## src/rtl/rv32i_wb_top.sv

```systemverilog
// RV32I write-back stage: result select, integer register file with write-through reads,
// forwarding outputs and an optional retired-instruction counter (RV32I_WB_INSTRET_EN).
module rv32i_wb_top #(
  parameter int unsigned XLEN  = 32,
  parameter int unsigned NREGS = 32
) (
  input  logic            clk,
  input  logic            reset,
  input  logic            valid_in,
  input  logic            wb_en_in,
  input  logic [XLEN-1:0] pc_in,
  input  logic [XLEN-1:0] iw_in,
  input  logic [XLEN-1:0] alu_in,
  input  logic [4:0]      wb_reg_in,
  input  logic [XLEN-1:0] mem_rdata_in,
  input  logic [4:0]      rs1_addr_in,
  input  logic [4:0]      rs2_addr_in,
  output logic [XLEN-1:0] rs1_data_out,
  output logic [XLEN-1:0] rs2_data_out,
  output logic            df_wb_en_out,
  output logic [4:0]      df_wb_reg_out,
  output logic [XLEN-1:0] df_wb_data_out,
  output logic [63:0]     instret_out
);

  localparam logic [6:0] OPC_LOAD = 7'b0000011;
  localparam logic [6:0] OPC_JAL  = 7'b1101111;
  localparam logic [6:0] OPC_JALR = 7'b1100111;

  logic [XLEN-1:0] regs [NREGS];
  logic [XLEN-1:0] result;
  logic [7:0]      ld_byte;
  logic [15:0]     ld_half;
  logic            wr_fire;
  logic            unused_iw;

  assign unused_iw = ^{iw_in[31:15], iw_in[11:7]};
  assign wr_fire   = valid_in & wb_en_in & (wb_reg_in != 5'd0);

  always_comb begin
    ld_byte = mem_rdata_in[{alu_in[1:0], 3'b000} +: 8];
    ld_half = alu_in[1] ? mem_rdata_in[31:16] : mem_rdata_in[15:0];
    result  = alu_in;
    case (iw_in[6:0])
      OPC_LOAD: begin
        case (iw_in[14:12])
          3'b000:  result = {{24{ld_byte[7]}}, ld_byte};
          3'b100:  result = {24'h0, ld_byte};
          3'b001:  result = {{16{ld_half[15]}}, ld_half};
          3'b101:  result = {16'h0, ld_half};
          3'b010:  result = mem_rdata_in;
          default: result = '0;
        endcase
      end
      OPC_JAL, OPC_JALR: result = pc_in + 32'd4;
      default:           result = alu_in;
    endcase
  end

  always_ff @(posedge clk or negedge reset) begin
    if (!reset) begin
      for (int unsigned i = 0; i < NREGS; i++) regs[i] <= '0;
    end else if (wr_fire) begin
      regs[wb_reg_in] <= result;
    end
  end

  // Reads are forced to zero while reset is held so a bypassed in-flight write cannot leak out.
  always_comb begin
    rs1_data_out = '0;
    rs2_data_out = '0;
    if (reset && rs1_addr_in != 5'd0)
      rs1_data_out = (wr_fire && wb_reg_in == rs1_addr_in) ? result : regs[rs1_addr_in];
    if (reset && rs2_addr_in != 5'd0)
      rs2_data_out = (wr_fire && wb_reg_in == rs2_addr_in) ? result : regs[rs2_addr_in];
  end

  assign df_wb_en_out   = wr_fire;
  assign df_wb_reg_out  = wb_reg_in;
  assign df_wb_data_out = result;

`ifdef RV32I_WB_INSTRET_EN
  logic [63:0] instret;

  always_ff @(posedge clk or negedge reset) begin
    if (!reset)        instret <= '0;
    else if (valid_in) instret <= instret + 64'd1;
  end

  assign instret_out = instret;
`else
  assign instret_out = '0;
`endif

endmodule

```

## config.mk

```make
export PLATFORM = ihp-sg13g2
export DESIGN_NAME = rv32i_wb_top
export DESIGN_NICKNAME = d
export VERILOG_FILES = /design/src/rtl/rv32i_wb_top.sv
export SDC_FILE = /design/constraint.sdc
export NUM_CORES = 2
export LEC_CHECK = 0
export BUFFER_PORTS_ARGS = -buffer_cell sg13g2_buf_4
export CAP_MARGIN = 5
export CORE_MARGIN = 22
export CORE_UTILIZATION = 61
export DETAILED_ROUTE_END_ITERATION = 10
export GPL_ROUTABILITY_DRIVEN = 0
export GPL_TIMING_DRIVEN = 0
export HOLD_SLACK_MARGIN = 0.15
export PLACE_DENSITY = 0.79
export SYNTH_ARGS = -nofsm -noshare
export SYNTH_HDL_FRONTEND = slang
export SYNTH_SLANG_ARGS = --single-unit
```

## constraint.sdc

```tcl
create_clock -name clk -period 2.52 [get_ports clk]
set_clock_uncertainty 0.15 [all_clocks]
set_input_delay 0.126 -clock clk [delete_from_list [all_inputs] [get_ports clk]]
set_output_delay 0.126 -clock clk [all_outputs]
set_load 0.01 [all_outputs]
```

==> results.txt <==
status: finished with violations
failing checks: design-rule violations, max-fanout violations, negative setup slack
Via density: 9.40
largest net degree at the start of global routing: 17
sequential share of power: 0.529
number of buffers created by CTS: 173
CTS tree: done
Comb power frac: 0.166
CTS Buffer Depth: 4
Tot GR Track Use: 0.277
initial antenna violation count: 1
Crit Path Class: input port to primary output
crit path launch type: input port
setup violators final: 56
Final ANT Viol Nets: 0
clk sinks: 992
Metal2 wire length: 147,000 um
Die Area: 0.210 mm^2
Hold Path Class: flop to flop
reg-to-reg slack, setup: 1.51 ns
critical path's top delay family: buffers and inverters
WL Metal3: 177,000 um
Reg clk slew, reported paths: 0.02 ns
vias in the first global route: 55,260
1st-pass router iterations: 11
Crit-path slowest cell: buf_1
hold path start: regs[238]
internal power: 39.4 mW
CP Capture Type: primary output
first-pass GRT wire length: 603,000 um
share of layout cells above drive strength 1: 0.172
PortBufs: 201
slew margin rel.: 0.656
total core area: 0.170 mm^2
Routed wire per std cell: 69.7 um
# Max-Cap Violations: 0
worst setup path start: rs2_addr_in[4]
crit path max fanout: 8
Arr. time, crit path: 2.49 ns
switching power: 11.8 mW
Slew Viols, Final: 0
crit-path max cell delay: 0.53 ns
Max IR drop VDD: 6.42 mV
post-synthesis cell area: 0.105 mm^2
r2r startpoint: regs[955]
switching share of power: 0.230
die height: 458 um
register area share after synthesis: 0.465
clock share of power: 0.304
final WL: 468,000 um
worst-skew pair later-pin latency: 0.47 ns
area growth from synthesis to layout: 20.6%
Pwr Density: 406 mW/mm^2
total I/O pin count: 313
H-tree depth: 5
actual slew at the worst max-slew pin: 0.863 ns
Min Clock Period, post-route: 2.76 ns
most used cell, CP: buf_1
ant diodes: 0
final setup margin: -0.245 ns
biggest regs: regs (992)
crit path buf inv count: 6
DRT iter0 DRCs: 11,976
leakage dissipation: 3960 nW
max reg flops: 992
WHS: 0.156 ns
critical-path cell list: buf_1 > buf_2 > buf_2 > buf_1 > buf_1 > mux4_1 > o21ai_1 > nand2_1 > o21ai_1 > buf_4
Largest Register: regs
Post-synth top flop: dfrbpq_1
max-fanout violation count: 1
mean area per synthesized cell: 19.2 um^2
Metal4 Routed Length: 111,000 um
Final period util: 1.10
Synth Warn #: 1
Well-Tap Cells: 0
required time worst endpoint: 2.24 ns
fillcell total: 6,569
Synth Register Bits: 992
Die Wd: 458 um
final hold violation count: 0
f_max: 0.362 GHz
total gr overflow: 0
synth unique cells: 37
Site Rows: 109
RSZ-0062 raised after global routing: yes
Gate Count Post-Synth: 5,437
DP HPWL: 359,000 um
CTS root buf: buf_16
Finished Core Util: 0.739
Starting Density: 0.613
Post-layout nets: 6,857
routed vias: 63,122
# DRC: 8
worst paths after layout:
check,to,cells past startpoint
max,rs2_data_out[10],10
min,regs[238],2
max reg2reg,regs[955],3
min reg2reg,regs[238],2
max in group asynchronous,regs[93],6
min in group asynchronous,regs[1],3
cell families after synthesis:
family,share of synthesized area
simple gates,0.115
xor+xnor,0.00500
other cells,0.0000694
compound gates,0.137
flops,0.465
buf+inv,0.0854
mux,0.193
layer usage:
layer | share of wire | up-vias | GRT usage
Metal2 | 0.31 | 28718 | 0.516
Metal1 | - | 23213 | -
Metal5 | 0.071 | - | 0.0408
Metal3 | 0.38 | 8394 | 0.402
Metal4 | 0.24 | 2797 | 0.176
repair_timing:
item | in CTS | in global routing
hold buffers | 103 | 5
endpoints found under the setup margin | 76 | 63
pin swaps | 28 | 25
endpoints found under the hold margin | 224 | 8
setup buffers | 14 | 7
gates resized for setup | 534 | 90
synthesized netlist by cell type, drive strengths merged (7+ instances only):
cell type / n / area, um^2
a21o: 29 / 368
a21oi: 1078 / 10100
a221oi: 101 / 1470
a22oi: 82 / 890
and2: 48 / 435
and3: 7 / 88.9
buf: 704 / 8420
dfrbpq: 992 / 48600
inv: 91 / 497
mux2: 176 / 3190
mux4: 445 / 17000
nand2: 149 / 1080
nand2b: 38 / 345
nand3: 56 / 508
nand3b: 7 / 88.9
nand4: 17 / 185
nor2: 1071 / 7770
nor2b: 23 / 209
nor3: 55 / 506
nor4: 27 / 316
o21ai: 165 / 1500
or2: 13 / 118
or3: 16 / 203
or4: 9 / 132
xnor2: 16 / 232
xor2: 20 / 290
area by class of cell:
cell class                      count  area, um^2  area share
Multi-Input combinational cell   3649       47200       0.375
Clock buffer                      177        8030      0.0637
Inverter                           91         503     0.00399
Timing Repair Buffer             1037       12100      0.0963
Sequential cell                   992       48600       0.386
Tie cell                           64         464     0.00368
Buffer                            702        9080      0.0720
stage by stage:
step	instances	worst slack (ns)	instance area [um^2]	setup TNS (ns)	total power, mW
2_1_floorplan	5500	0.696	105000	0	31.1
3_3_place_gp	5701	-6.65	108000	-4432.09	34.4
3_5_place_dp	6411	-1.85	113000	-118.25	34.5
4_1_cts	6702	-0.0170	125000	-0.0170	50.0
5_1_grt	6712	-0.0765	126000	-0.0777	51.6
6_report	6712	-0.245	126000	-5.12	51.2
placed cells by master, fill, tap and decap left out, types with 56 or more instances in the layout:
| cell type | instances |
|---|---|
| nor2_1 | 1069 |
| a21oi_1 | 1012 |
| dfrbpq_1 | 992 |
| buf_1 | 756 |
| mux4_1 | 445 |
| buf_4 | 374 |
| buf_2 | 305 |
| buf_16 | 230 |
| mux2_1 | 174 |
| o21ai_1 | 165 |
| nand2_1 | 146 |
| buf_8 | 143 |
| dlygate4sd3_1 | 107 |
| a221oi_1 | 101 |
| inv_1 | 87 |
| a22oi_1 | 82 |
| a21oi_2 | 66 |
| tielo | 64 |
| nand3_1 | 56 |
worst register-to-register path: cells and delay by family, from the launching register on:
family                 cells  stage delay (ns)
AOI/OAI and AO/OA          1             0.07
buffers and inverters      1             0.39
DFF                        1             0.21
and+or+nand+nor            1             0.06
power by group through the flow:
stage / Combinational [mW] / Clock, mW / Sequential, mW
6_report: 8.50 / 15.6 / 27.1
5_1_grt: 8.60 / 15.8 / 27.2
4_1_cts: 7.93 / 15.2 / 26.9
3_5_place_dp: 7.52 / 0 / 27.0
3_3_place_gp: 6.91 / 0 / 27.5
2_1_floorplan: 4.70 / 0 / 26.4
(Power assumes the default switching activity.)
